File: config.mk
export PLATFORM = ihp-sg13g2
export DESIGN_NAME = mux_scan_sequencer
export DESIGN_NICKNAME = d
export VERILOG_FILES = /design/src/rtl/mux_scan_pkg.sv /design/src/rtl/mux_scan_next_channel.sv /design/src/rtl/mux_scan_sequencer.sv
export SDC_FILE = /design/constraint.sdc
export NUM_CORES = 1
export LEC_CHECK = 0
export BUFFER_PORTS_ARGS = -buffer_cell sg13g2_buf_2
export CORE_MARGIN = 17
export CORE_UTILIZATION = 52
export CTS_CLUSTER_DIAMETER = 80
export DETAILED_ROUTE_END_ITERATION = 6
export PLACE_DENSITY = 0.78
export SLEW_MARGIN = 0
export SYNTH_ARGS = -nofsm -noshare
export SYNTH_HDL_FRONTEND = slang
export SYNTH_SLANG_ARGS = --single-unit
File: constraint.sdc
create_clock -name Clock_In -period 1.6 [get_ports Clock_In]
set_input_delay 0.24 -clock Clock_In [delete_from_list [all_inputs] [get_ports Clock_In]]
set_output_delay 0.24 -clock Clock_In [all_outputs]
set_load 0.01 [all_outputs]
File: src/rtl/mux_scan_pkg.sv
// Shared types and constants for the MUX scan sequencer and its channel finder.
// Latency: n/a (declarations only).
// Backpressure: n/a.
package mux_scan_pkg;

    localparam int NUM_CHANNELS = 32;
    localparam int SEL_WIDTH    = 5;
    localparam int CNT_WIDTH    = 4;

    typedef enum logic [1:0] {
        IDLE   = 2'd0,
        SETTLE = 2'd1,
        SAMPLE = 2'd2,
        DONE   = 2'd3
    } state_t;

endpackage

File: src/rtl/mux_scan_next_channel.sv
// Combinational priority finder: lowest set mask bit, or lowest set bit above cur_sel.
// Latency: 0 cycles (pure combinational).
// Backpressure: none.
// Ports: mask (channel enables), cur_sel (channel just sampled), first (ignore cur_sel),
//        next_idx (selected channel), found (a candidate exists).
module mux_scan_next_channel
    import mux_scan_pkg::*;
(
    input  logic [NUM_CHANNELS-1:0] mask,
    input  logic [SEL_WIDTH-1:0]    cur_sel,
    input  logic                    first,
    output logic [SEL_WIDTH-1:0]    next_idx,
    output logic                    found
);

    // Descending loop: the last hit written is the lowest qualifying index.
    always_comb begin
        next_idx = '0;
        found    = 1'b0;
        for (int i = NUM_CHANNELS - 1; i >= 0; i--) begin
            if (mask[i] && (first || (SEL_WIDTH'(i) > cur_sel))) begin
                next_idx = SEL_WIDTH'(i);
                found    = 1'b1;
            end
        end
    end

endmodule

File: src/rtl/mux_scan_sequencer.sv
// Walks enabled channels of a 32:1 MUX, settles, samples each into a snapshot word.
// Latency: E*(SETTLE_CYCLES+1) cycles from Start acceptance to Valid (0 extra for empty mask).
// Backpressure: word held in DONE until Valid&&Ready; Start ignored while busy or unacknowledged.
// Ports: Clock_In/Reset_N_In, Start_In/Abort_In/Channel_Mask_In control, Mux_* to/from the MUX,
//        Busy_Out status, Word_Valid_Out/Word_Ready_In/Word_Data_Out snapshot handshake.
module mux_scan_sequencer
    import mux_scan_pkg::*;
#(
    parameter int unsigned SETTLE_CYCLES = 2
) (
    input  logic                    Clock_In,
    input  logic                    Reset_N_In,
    input  logic                    Start_In,
    input  logic                    Abort_In,
    input  logic [NUM_CHANNELS-1:0] Channel_Mask_In,
    input  logic                    Mux_Data_In,
    output logic                    Mux_Enable_Out,
    output logic [SEL_WIDTH-1:0]    Mux_Select_Out,
    output logic                    Busy_Out,
    output logic                    Word_Valid_Out,
    input  logic                    Word_Ready_In,
    output logic [NUM_CHANNELS-1:0] Word_Data_Out
);

    // With zero settle time each channel goes straight to its sampling cycle.
    localparam state_t CHAN_ENTRY = (SETTLE_CYCLES == 0) ? SAMPLE : SETTLE;
    localparam logic [CNT_WIDTH-1:0] SETTLE_LAST =
        CNT_WIDTH'((SETTLE_CYCLES > 0) ? SETTLE_CYCLES - 1 : 0);

    state_t                  state_q, state_d;
    logic [NUM_CHANNELS-1:0] mask_q, mask_d;
    logic [SEL_WIDTH-1:0]    sel_q, sel_d;
    logic [CNT_WIDTH-1:0]    cnt_q, cnt_d;
    logic [NUM_CHANNELS-1:0] data_q, data_d;
    logic                    valid_q, valid_d;

    logic                    start_ok;
    logic                    find_first;
    logic [NUM_CHANNELS-1:0] find_mask;
    logic [SEL_WIDTH-1:0]    find_idx;
    logic                    find_found;

    // A new scan searches the incoming mask from channel 0; an ongoing scan
    // searches the captured mask above the channel just sampled.
    assign find_first = (state_q == IDLE) || (state_q == DONE);
    assign find_mask  = find_first ? Channel_Mask_In : mask_q;

    mux_scan_next_channel u_next_channel (
        .mask     (find_mask),
        .cur_sel  (sel_q),
        .first    (find_first),
        .next_idx (find_idx),
        .found    (find_found)
    );

    always_ff @(posedge Clock_In or negedge Reset_N_In) begin
        if (!Reset_N_In) begin
            state_q <= IDLE;
            mask_q  <= '0;
            sel_q   <= '0;
            cnt_q   <= '0;
            data_q  <= '0;
            valid_q <= 1'b0;
        end else begin
            state_q <= state_d;
            mask_q  <= mask_d;
            sel_q   <= sel_d;
            cnt_q   <= cnt_d;
            data_q  <= data_d;
            valid_q <= valid_d;
        end
    end

    always_comb begin
        state_d  = state_q;
        mask_d   = mask_q;
        sel_d    = sel_q;
        cnt_d    = cnt_q;
        data_d   = data_q;
        valid_d  = valid_q;
        start_ok = 1'b0;

        case (state_q)
            IDLE: begin
                start_ok = Start_In;
            end
            SETTLE: begin
                if (cnt_q == SETTLE_LAST) begin
                    state_d = SAMPLE;
                end else begin
                    cnt_d = cnt_q + CNT_WIDTH'(1);
                end
            end
            SAMPLE: begin
                // Only place the MUX output is captured, and enable is high here.
                data_d[sel_q] = Mux_Data_In;
                if (find_found) begin
                    sel_d   = find_idx;
                    cnt_d   = '0;
                    state_d = CHAN_ENTRY;
                end else begin
                    sel_d   = '0;
                    valid_d = 1'b1;
                    state_d = DONE;
                end
            end
            DONE: begin
                if (Word_Ready_In) begin
                    start_ok = Start_In;
                    if (!Start_In) begin
                        valid_d = 1'b0;
                        state_d = IDLE;
                    end
                end
            end
            default: state_d = IDLE;
        endcase

        if (start_ok) begin
            mask_d  = Channel_Mask_In;
            data_d  = '0;
            cnt_d   = '0;
            if (find_found) begin
                sel_d   = find_idx;
                valid_d = 1'b0;
                state_d = CHAN_ENTRY;
            end else begin
                // Empty mask: an all-zero word is complete immediately.
                sel_d   = '0;
                valid_d = 1'b1;
                state_d = DONE;
            end
        end

        if (Abort_In) begin
            state_d = IDLE;
            sel_d   = '0;
            cnt_d   = '0;
            data_d  = '0;
            valid_d = 1'b0;
        end
    end

    // All outputs come straight from flops (or a decode of the state flop).
    assign Busy_Out       = (state_q == SETTLE) || (state_q == SAMPLE);
    assign Mux_Enable_Out = Busy_Out;
    assign Mux_Select_Out = sel_q;
    assign Word_Valid_Out = valid_q;
    assign Word_Data_Out  = data_q;

endmodule

==> results_dict.tcl, run 1 <==
set metrics [dict create \
    synth-warning-count 1 \
    powerDensity_nw_per_um2 515 \
    n_antenna_cell 0 \
    ys_ff_latch 75 \
    wl_per_cell_um 26.3 \
    initialDrtViolationCount 458 \
    synth_cells 570 \
    worst_pin_slew_ns 0.366 \
    vias_per_cell 6.68 \
    drc_errors 0 \
    coreArea_um2 15900 \
    wl_metal3_um 8460 \
    grt_pass1_wl_um 31400 \
    critPathArrivalTime_ns 1.88 \
    ant_nets 0 \
    max_stage_delay_ns 0.23 \
    cts_max_path_buffers 2 \
    cp_slowest_cell "nor4_2" \
    post-dp-hpwl_um 15800 \
    synth_most_common_cell "dfrbpq_1" \
    synthTopCellsByArea "dfrbpq_1 (43%), o21ai_1 (7.0%), a21oi_1 (6.9%)" \
    cp-end-kind "register" \
    io_buffers 77 \
    r2r-start "state_q[1]" \
    slew_headroom 0.854 \
    slew_violations 0 \
    ys_seq_area_frac 0.430 \
    die_h_um 162 \
    cpMostUsedCell "nand3_1" \
    yosys.area.top_type_share 0.430 \
    worstPathCellList "xnor2_1 -> inv_2 -> buf_8 -> and2_1 -> a22oi_1 -> nand3_1 -> nor4_2 -> nand3_1 -> buf_2 -> a21oi_2" \
    synthFlopType "dfrbpq_1" \
    layout-drive-gt1-share 0.187 \
    clock-sinks 75 \
    fin_total_pwr_w 0.00531 \
    required_ns 1.81 \
    period_needed_ns 1.67 \
    start_kind "register" \
    gp_congestion 0.499 \
    setup.worst_path.start "state_q[1]" \
    synth.avg_cell_area_um2 15.0 \
    routed-wl-metal4_um 1190 \
    routed-via-count 5030 \
    drv_fanout 1 \
    hold_path.class "input pin to register" \
    track_usage 0.104 \
    antenna_found_initial 0 \
    cpLargestDelayFamily "simple AND/OR/NAND/NOR gates" \
    skew_ns 0.00562 \
    dieArea_um2 26300 \
    ir_drop_mv 5.86 \
    syn_nets 608 \
    area_delta_synth_final_pct 20.9 \
    setup_ws_ns -0.0682 \
    grt_max_degree 17 \
    setup_viol 5 \
    wl_metal2_um 10100 \
    cp_max_fo 5 \
    min_from "Abort_In" \
    leakage_nw 409 \
    critPathBufInv 3 \
    rsz0062_at_grt "true" \
    wl_um 19800 \
    synth_cell_types 33 \
    fin_crit_sh 1.04 \
    yosysTopAreaCell "dfrbpq_1" \
    fp.dieW_um 162 \
    status "finished with violations" \
    fmaxAchievable_mhz 599 \
    drv_cap 0 \
    overflow 0 \
    start_util 0.536 \
    hold_buffers 0 \
    final_cells 753 \
    synth_area_um2 8540 \
    nets 788 \
    yosys-top-cells-count "dfrbpq_1 (75), o21ai_1 (66), a21oi_1 (65), nand2_1 (46), nand3_1 (33)" \
    cts-htree-levels 4 \
    ios 78 \
    nFillCells 830 \
    dp_cells 716 \
    critPathKind "register to register" \
    clk_pin_slew_ns 0.04 \
    tap_cells 0 \
    cts_tree "done" \
    finalHoldViolCount 0 \
    firstDrtPassIters 5 \
    rows 33 \
    numCtsBuffers 17 \
    cts-root-buf "buf_4" \
    violations "fanout limit, setup timing" \
    grt_pass1_vias 4897 \
    clkLatencyLatePin_ns 0.34 \
]
## cell usage in the layout (no fill, tap or decap), drive strengths merged, types with 2 or more instances in the layout
cell type  instances
o21ai             66
nor3              25
or2               11
nand3b             8
and2              10
dfrbpq            75
nor2b             19
and3               6
a21oi             65
a221oi            11
buf              223
mux2              25
a22oi              8
nand3             33
or3                4
nand2b            21
inv               27
nand2             47
nor4               6
a21o              12
nand4             15
and4               3
or4                2
nor2              30
## state kept, by name (all words and copies together) (netlist names)
name,flops
Word_Data_Out,32
mask_q,31
state_q,2
Mux_Select_Out,5
cnt_q,4
Word_Valid_Out,1
## routing by layer
metal   vias up  global-route usage  part of all wire
Metal1     2453                   -                 -
Metal2     2349               0.274              0.51
Metal3      224               0.154              0.43
Metal4        4             0.00279             0.060
Metal5        -                   0            0.0012
## power by group
part | internal (W) | switching [W] | total (W)
clock network | 0.000763 | 0.000520 | 0.00128
registers | 0.00281 | 0.000104 | 0.00291
logic | 0.000518 | 0.000602 | 0.00112
total | 0.00409 | 0.00123 | 0.00531
## cells by family (layout without fill, tap and decap cells)
family          count (synthesis)  count (layout)  share of synthesized area
xor+xnor                        1               1                    0.00170
simple gates                  240             240                      0.258
flops                          75              75                      0.430
buf+inv                        67             250                     0.0708
compound gates                162             162                      0.186
mux                            25              25                     0.0531
## final timing paths
path | to | cells past startpoint | slack (ns)
setup / recovery | cnt_q[3] | 10 | -0.07
hold / removal | Mux_Select_Out[4] | 2 | 0.07
setup reg to reg | cnt_q[3] | 10 | -0.07
min in group asynchronous | mask_q[21] | 1 | 0.15
hold reg to reg | mask_q[27] | 2 | 0.29
max in group asynchronous | mask_q[6] | 3 | 0.98
## stage by stage
stage | setup WS, ns | hold slack [ns] | TNS (ns) | area [µm²] | utilization
final | -0.0682 | 0.0726 | -0.221 | 10300 | 0.648
after global routing | -0.160 | 0.0634 | -1.18 | 10300 | 0.648
after CTS | -0.00526 | 0.0581 | -0.00526 | 10100 | 0.636
after detailed placement | -0.0402 | 0.276 | -0.101 | 9680 | 0.608
after global placement | 0.00682 | 0.274 | 0 | 9680 | 0.608
after floorplan | 0.0518 | 0.260 | 0 | 8540 | -
## cell type report
cell class | count | area [µm²] | area share
Inverter | 22 | 122 | 0.0118
Multi-Input combinational cell | 428 | 4310 | 0.417
Clock buffer | 17 | 392 | 0.0380
Sequential cell | 75 | 3680 | 0.357
Clock inverter | 5 | 27.2 | 0.00264
Timing Repair Buffer | 206 | 1790 | 0.174
## what timing repair did
item	in CTS	in global routing
endpoints found under the setup margin	5	12
gates cloned	0	0
setup buffers	2	13
pin swaps	5	17
gates resized for setup	4	20
Power figures use the tool's default switching activity.
==> run 2: changes to the inputs <==
Settings changed: PLACE_DENSITY 0.78 to 0.8.
==> run 2 against run 1 <==
Compared with the run above: the run still ends with fanout limit, setup timing unresolved; critical endpoint unchanged; sequential power is essentially flat; routed wire length rose by 0.80%; global-route usage fell by 0.072 points; fmax is 2.0% lower; sequential share of layout area increased by 0.086 points; die area stayed put; non-clock buffer count decreased by 4; register-to-register slack got worse by 0.03 ns.
==> results_dict.tcl, run 2 (same netlist as run 1, synthesis figures left out) <==
set metrics [dict create \
    grt_util_metal3 0.151 \
    switching_share 0.232 \
    hold_path.class "input pin to register" \
    n_antenna_cell 0 \
    busiest_layer "Metal2" \
    dp_cells 715 \
    nFillCells 822 \
    critPathArrivalTime_ns 1.92 \
    area_delta_synth_final_pct 20.4 \
    drc_errors 0 \
    slew_violations 0 \
    firstDrtPassIters 5 \
    track_usage 0.104 \
    mostFrequentLayoutCells "buf_2 (102), buf_1 (94), dfrbpq_1 (73), o21ai_1 (66), a21oi_1 (60)" \
    violations "fanout limit, setup timing" \
    drv_fanout 1 \
    vias_per_cell 6.70 \
    power_frac_comb 0.214 \
    cts-root-buf "buf_4" \
    status "finished with violations" \
    worst_pin_slew_ns 0.347 \
    start_kind "register" \
    overflow 0 \
    max_stage_delay_ns 0.20 \
    dieArea_um2 26300 \
    drv_cap 0 \
    coreArea_um2 15900 \
    clock-sinks 75 \
    clkLatencyLatePin_ns 0.34 \
    gp_congestion 0.502 \
    wl_um 20000 \
    die_h_um 162 \
    cts_max_path_buffers 2 \
    rows 33 \
    worstPathCellList "xnor2_1 -> inv_2 -> buf_2 -> buf_8 -> nor3_1 -> a21o_1 -> o21ai_1 -> nor4_2 -> nand3_1 -> buf_1 -> a21oi_1" \
    finalHoldViolCount 0 \
    routed-wl-metal4_um 1290 \
    ir_drop_mv 15.8 \
    setup_ws_ns -0.102 \
    use_metal2 0.273 \
    ios 78 \
    fin_crit_sh 1.06 \
    tap_cells 0 \
    required_ns 1.81 \
    use_metal4 0.00557 \
    cp-end-kind "register" \
    hold_ws_ns 0.0818 \
    grt_pass1_vias 4833 \
    antenna_found_initial 0 \
    pre_cts_slack_ns -0.144 \
    grt_pass1_wl_um 31400 \
    placed_area_um2 9610 \
    slew_headroom 0.862 \
    p_seq_frac 0.546 \
    grt_max_degree 17 \
    critPathKind "register to register" \
    cts_tree "done" \
    wl_metal2_um 10200 \
    internal_power_w 0.00409 \
    start_util 0.536 \
    nets 784 \
    routed-via-count 5022 \
    leakage_nw 410 \
    final_area_um2 10300 \
    post-dp-hpwl_um 15900 \
    ant_nets 0 \
    largest_register_ffs 32 \
    clkPwrFrac 0.240 \
    clk_pin_slew_ns 0.03 \
    powerDensity_nw_per_um2 517 \
    skew_ns 0.00768 \
    wl_metal3_um 8400 \
    fp.dieW_um 162 \
    wl_per_cell_um 26.7 \
    tns_ns -0.463 \
    io_buffers 77 \
    cp_slowest_cell "xnor2_1" \
    setup_viol 8 \
    rsz0062_at_grt "true" \
    cp_max_fo 8 \
    mostFrequentLayoutCell "buf_2" \
    numCtsBuffers 17 \
    final_cells 749 \
    p_sw_w 0.00123 \
    fmaxAchievable_mhz 587 \
    period_needed_ns 1.70 \
    initialDrtViolationCount 461 \
    cts-htree-levels 4 \
    layout-drive-gt1-share 0.198 \
]
-- run 2: power by group through the flow --
| stage | logic (W) | registers, W | clock network (W) |
|---|---|---|---|
| 6_report | 0.00114 | 0.00291 | 0.00128 |
| 5_1_grt | 0.00124 | 0.00293 | 0.00138 |
| 4_1_cts | 0.00106 | 0.00291 | 0.00130 |
| 3_5_place_dp | 0.00102 | 0.00293 | 0 |
| 3_3_place_gp | 0.000991 | 0.00292 | 0 |
| 2_1_floorplan | 0.000723 | 0.00289 | 0 |
-- run 2: repair_timing --
action	4_1_cts	5_1_grt
cloned	0	0
endpoints found under the setup margin	11	24
resized for setup	13	23
pin swaps	12	13
hold buffers	0	0
setup buffers	8	6
-- run 2: routing by layer --
| metal | vias to the layer above | part of all wire |
|---|---|---|
| Metal1 | 2431 | - |
| Metal2 | 2340 | 0.51 |
| Metal3 | 247 | 0.42 |
| Metal4 | 4 | 0.065 |
| Metal5 | - | 0.0019 |
-- run 2: path summary, 6_finish.rpt --
path | start | endpoint | slack, ns | cells after the start
max | state_q[0] | cnt_q[3] | -0.10 | 11
min | Abort_In | Mux_Select_Out[4] | 0.08 | 2
max reg2reg | state_q[0] | cnt_q[3] | -0.10 | 11
min reg2reg | mask_q[7] | mask_q[7] | 0.29 | 2
max in group asynchronous | Reset_N_In | Word_Data_Out[3] | 0.97 | 3
min in group asynchronous | Reset_N_In | Mux_Select_Out[3] | 0.18 | 1
-- run 2: worst max-delay path: cells and delay by family, from the launching register on --
family | cells | cell delay (ns)
AOI/OAI and AO/OA | 3 | 0.30
xor gates and xnor gates | 1 | 0.20
buffers and inverters | 4 | 0.42
DFF | 1 | 0.19
and+or+nand+nor | 3 | 0.46
-- run 2: per-stage QoR --
stage / util / power, W
floorplan: - / 0.00361
global placement: 0.604 / 0.00391
detailed placement: 0.604 / 0.00395
CTS: 0.637 / 0.00526
global route: 0.646 / 0.00554
finish: 0.646 / 0.00532
-- run 2: area by class of cell --
type / instances / area (µm²) / area share
Clock inverter: 5 / 27.2 / 0.00265
Multi-Input combinational cell: 428 / 4340 / 0.422
Clock buffer: 17 / 392 / 0.0381
Timing Repair Buffer: 202 / 1720 / 0.167
Inverter: 22 / 122 / 0.0118
Sequential cell: 75 / 3680 / 0.358
==> run 3: changes to the inputs <==
Settings changed: CORE_ASPECT_RATIO set to 2.
==> run 3 against run 2 <==
Compared with the run above: the flow still finishes with violations (fanout limit, setup timing); clock power is 66% higher; cell count rose by 3.9%; die area rose by 2.0%; via count up 8.2%; power up 18%; sequential share of layout area fell by 2.2 points; sequential power about the same; first-iteration DRC count grew 25%; non-clock buffer count up 29; flip-flop and latch count did not move; largest power group unchanged.
==> results_dict.tcl, run 3 (same netlist as run 1, synthesis figures left out) <==
set metrics [dict create \
    status "finished with violations" \
    violations "fanout limit, setup timing" \
    wl_metal3_um 7540 \
    start_util 0.533 \
    post-dp-hpwl_um 17700 \
    rsz0062_at_grt "true" \
    p_seq_frac 0.463 \
    clk_pin_slew_ns 0.03 \
    die_h_um 215 \
    setup_viol 5 \
    grt_pass1_vias 4884 \
    wl_per_cell_um 28.6 \
    cpMostUsedCell "a221oi_1" \
    gp_congestion 0.517 \
    area_delta_synth_final_pct 28.6 \
    period_needed_ns 1.62 \
    required_ns 1.75 \
    largest_register_ffs 32 \
    skew_ns 0.00915 \
    power_frac_comb 0.199 \
    hold_path.class "input pin to register" \
    fmaxAchievable_mhz 618 \
    grt_pass1_wl_um 33800 \
    ant_nets 0 \
    worst_pin_slew_ns 0.325 \
    ff2ff_setup_slack_ns -0.02 \
    critPathArrivalTime_ns 1.76 \
    cts-htree-levels 4 \
    internal_power_w 0.00490 \
    endpoint "cnt_q[2]" \
    antenna_found_initial 0 \
    fp.dieW_um 125 \
    nets 813 \
    routed-wl-metal4_um 2780 \
    vias_per_cell 6.98 \
    slew_violations 0 \
    firstDrtPassIters 5 \
    tap_cells 0 \
    final_util 0.685 \
    reg2reg_depth 8 \
    n_antenna_cell 0 \
    ios 78 \
    initialDrtViolationCount 574 \
    fin_crit_sh 1.01 \
    cp_max_fo 8 \
    hold_ws_ns 0.128 \
    rows 47 \
    drc_errors 0 \
    track_usage 0.115 \
    layout-drive-gt1-share 0.211 \
    cp-end-kind "register" \
    placed_area_um2 9880 \
    r2r-start "state_q[0]" \
    critPathBufInv 1 \
    rr_endpoint "cnt_q[2]" \
    nFillCells 772 \
    coreArea_um2 16000 \
    wl_um 22300 \
    dieArea_um2 26800 \
    setup_ws_ns -0.0171 \
    numCtsBuffers 17 \
    cp_slowest_cell "nor4_2" \
    tns_ns -0.0599 \
    clkPwrFrac 0.339 \
    worstPathCellList "xnor2_1 -> buf_4 -> a221oi_1 -> or2_1 -> nand4_1 -> nor4_2 -> nand3_1 -> a221oi_1" \
    overflow 0 \
    crit_cells 8 \
    setup.worst_path.start "state_q[0]" \
    cts_max_path_buffers 2 \
    cpLargestDelayFamily "simple AND/OR/NAND/NOR gates" \
    ir_drop_mv 4.33 \
    grt_max_degree 17 \
    wl_metal2_um 11900 \
    mostFrequentLayoutCell "buf_1" \
    critPathKind "register to register" \
    slew_headroom 0.870 \
    cts_tree "done" \
    p_sw_w 0.00140 \
    pre_cts_slack_ns -0.0792 \
    mostFrequentLayoutCells "buf_1 (108), buf_2 (107), dfrbpq_1 (70), o21ai_1 (66), a21oi_1 (61)" \
    drv_cap 0 \
    clkLatencyLatePin_ns 0.30 \
    finalHoldViolCount 0 \
    drv_fanout 1 \
    final_area_um2 11000 \
    clock-sinks 75 \
    leakage_nw 395 \
    io_buffers 77 \
    hold_buffers 0 \
    start_kind "register" \
    powerDensity_nw_per_um2 574 \
    cts-root-buf "buf_8" \
    routed-via-count 5432 \
    max_stage_delay_ns 0.24 \
    switching_share 0.223 \
]
## run 3: changes by cell type in the layout (fill, tap and decap cells not counted), sizes merged
cell,change
buf,+29
## run 3: cell type report
| cell class | count | area, µm² | area share |
|---|---|---|---|
| inverters | 22 | 122 | 0.0111 |
| clock inverters | 5 | 27.2 | 0.00248 |
| clock buffers | 17 | 749 | 0.0682 |
| multi-input cells | 428 | 4330 | 0.394 |
| flip-flops and latches | 75 | 3680 | 0.335 |
| repair buffers | 231 | 2070 | 0.188 |
## run 3: routing by layer
metal | vias to the layer above | track usage | part of all wire
Metal2 | 2525 | 0.352 | 0.54
Metal3 | 396 | 0.130 | 0.34
Metal5 | - | 0 | 0.0011
Metal4 | 5 | 0.0120 | 0.12
Metal1 | 2506 | - | -
## run 3: timing repair
item,4_1_cts,5_1_grt
setup endpoints to repair,13,51
pin swaps,10,31
gates resized for setup,11,33
setup buffers,8,15
## run 3: power by group through the flow
stage	logic (W)	clock network [W]	registers [W]
5_1_grt	0.00136	0.00223	0.00292
6_report	0.00125	0.00213	0.00291
2_1_floorplan	0.000723	0	0.00289
4_1_cts	0.00119	0.00216	0.00291
3_5_place_dp	0.00114	0	0.00293
3_3_place_gp	0.00110	0	0.00292
## run 3: how the worst min path moves through the flow
stage,from,to,depth (start not counted),slack (ns)
after floorplan,mask_q[14],mask_q[14],2,0.26
after global placement,mask_q[14],mask_q[14],2,0.27
after detailed placement,mask_q[14],mask_q[14],2,0.28
after CTS,Abort_In,Mux_Select_Out[4],2,0.12
after global routing,Channel_Mask_In[31],mask_q[31],2,0.11
final,Abort_In,Mux_Select_Out[4],2,0.13
## run 3: worst reg2reg max path: cells and delay by family (launching register included)
kind	cells	stage delay (ns)
buffers and inverters	1	0.13
AOI/OAI and AO/OA	2	0.30
DFF	1	0.18
xor gates and xnor gates	1	0.14
and+or+nand+nor	4	0.72
## run 3: per-stage QoR
stage,cells,total power [W]
after CTS,764,0.00625
after global routing,778,0.00651
after detailed placement,734,0.00407
final,778,0.00630
after floorplan,570,0.00361
after global placement,733,0.00402
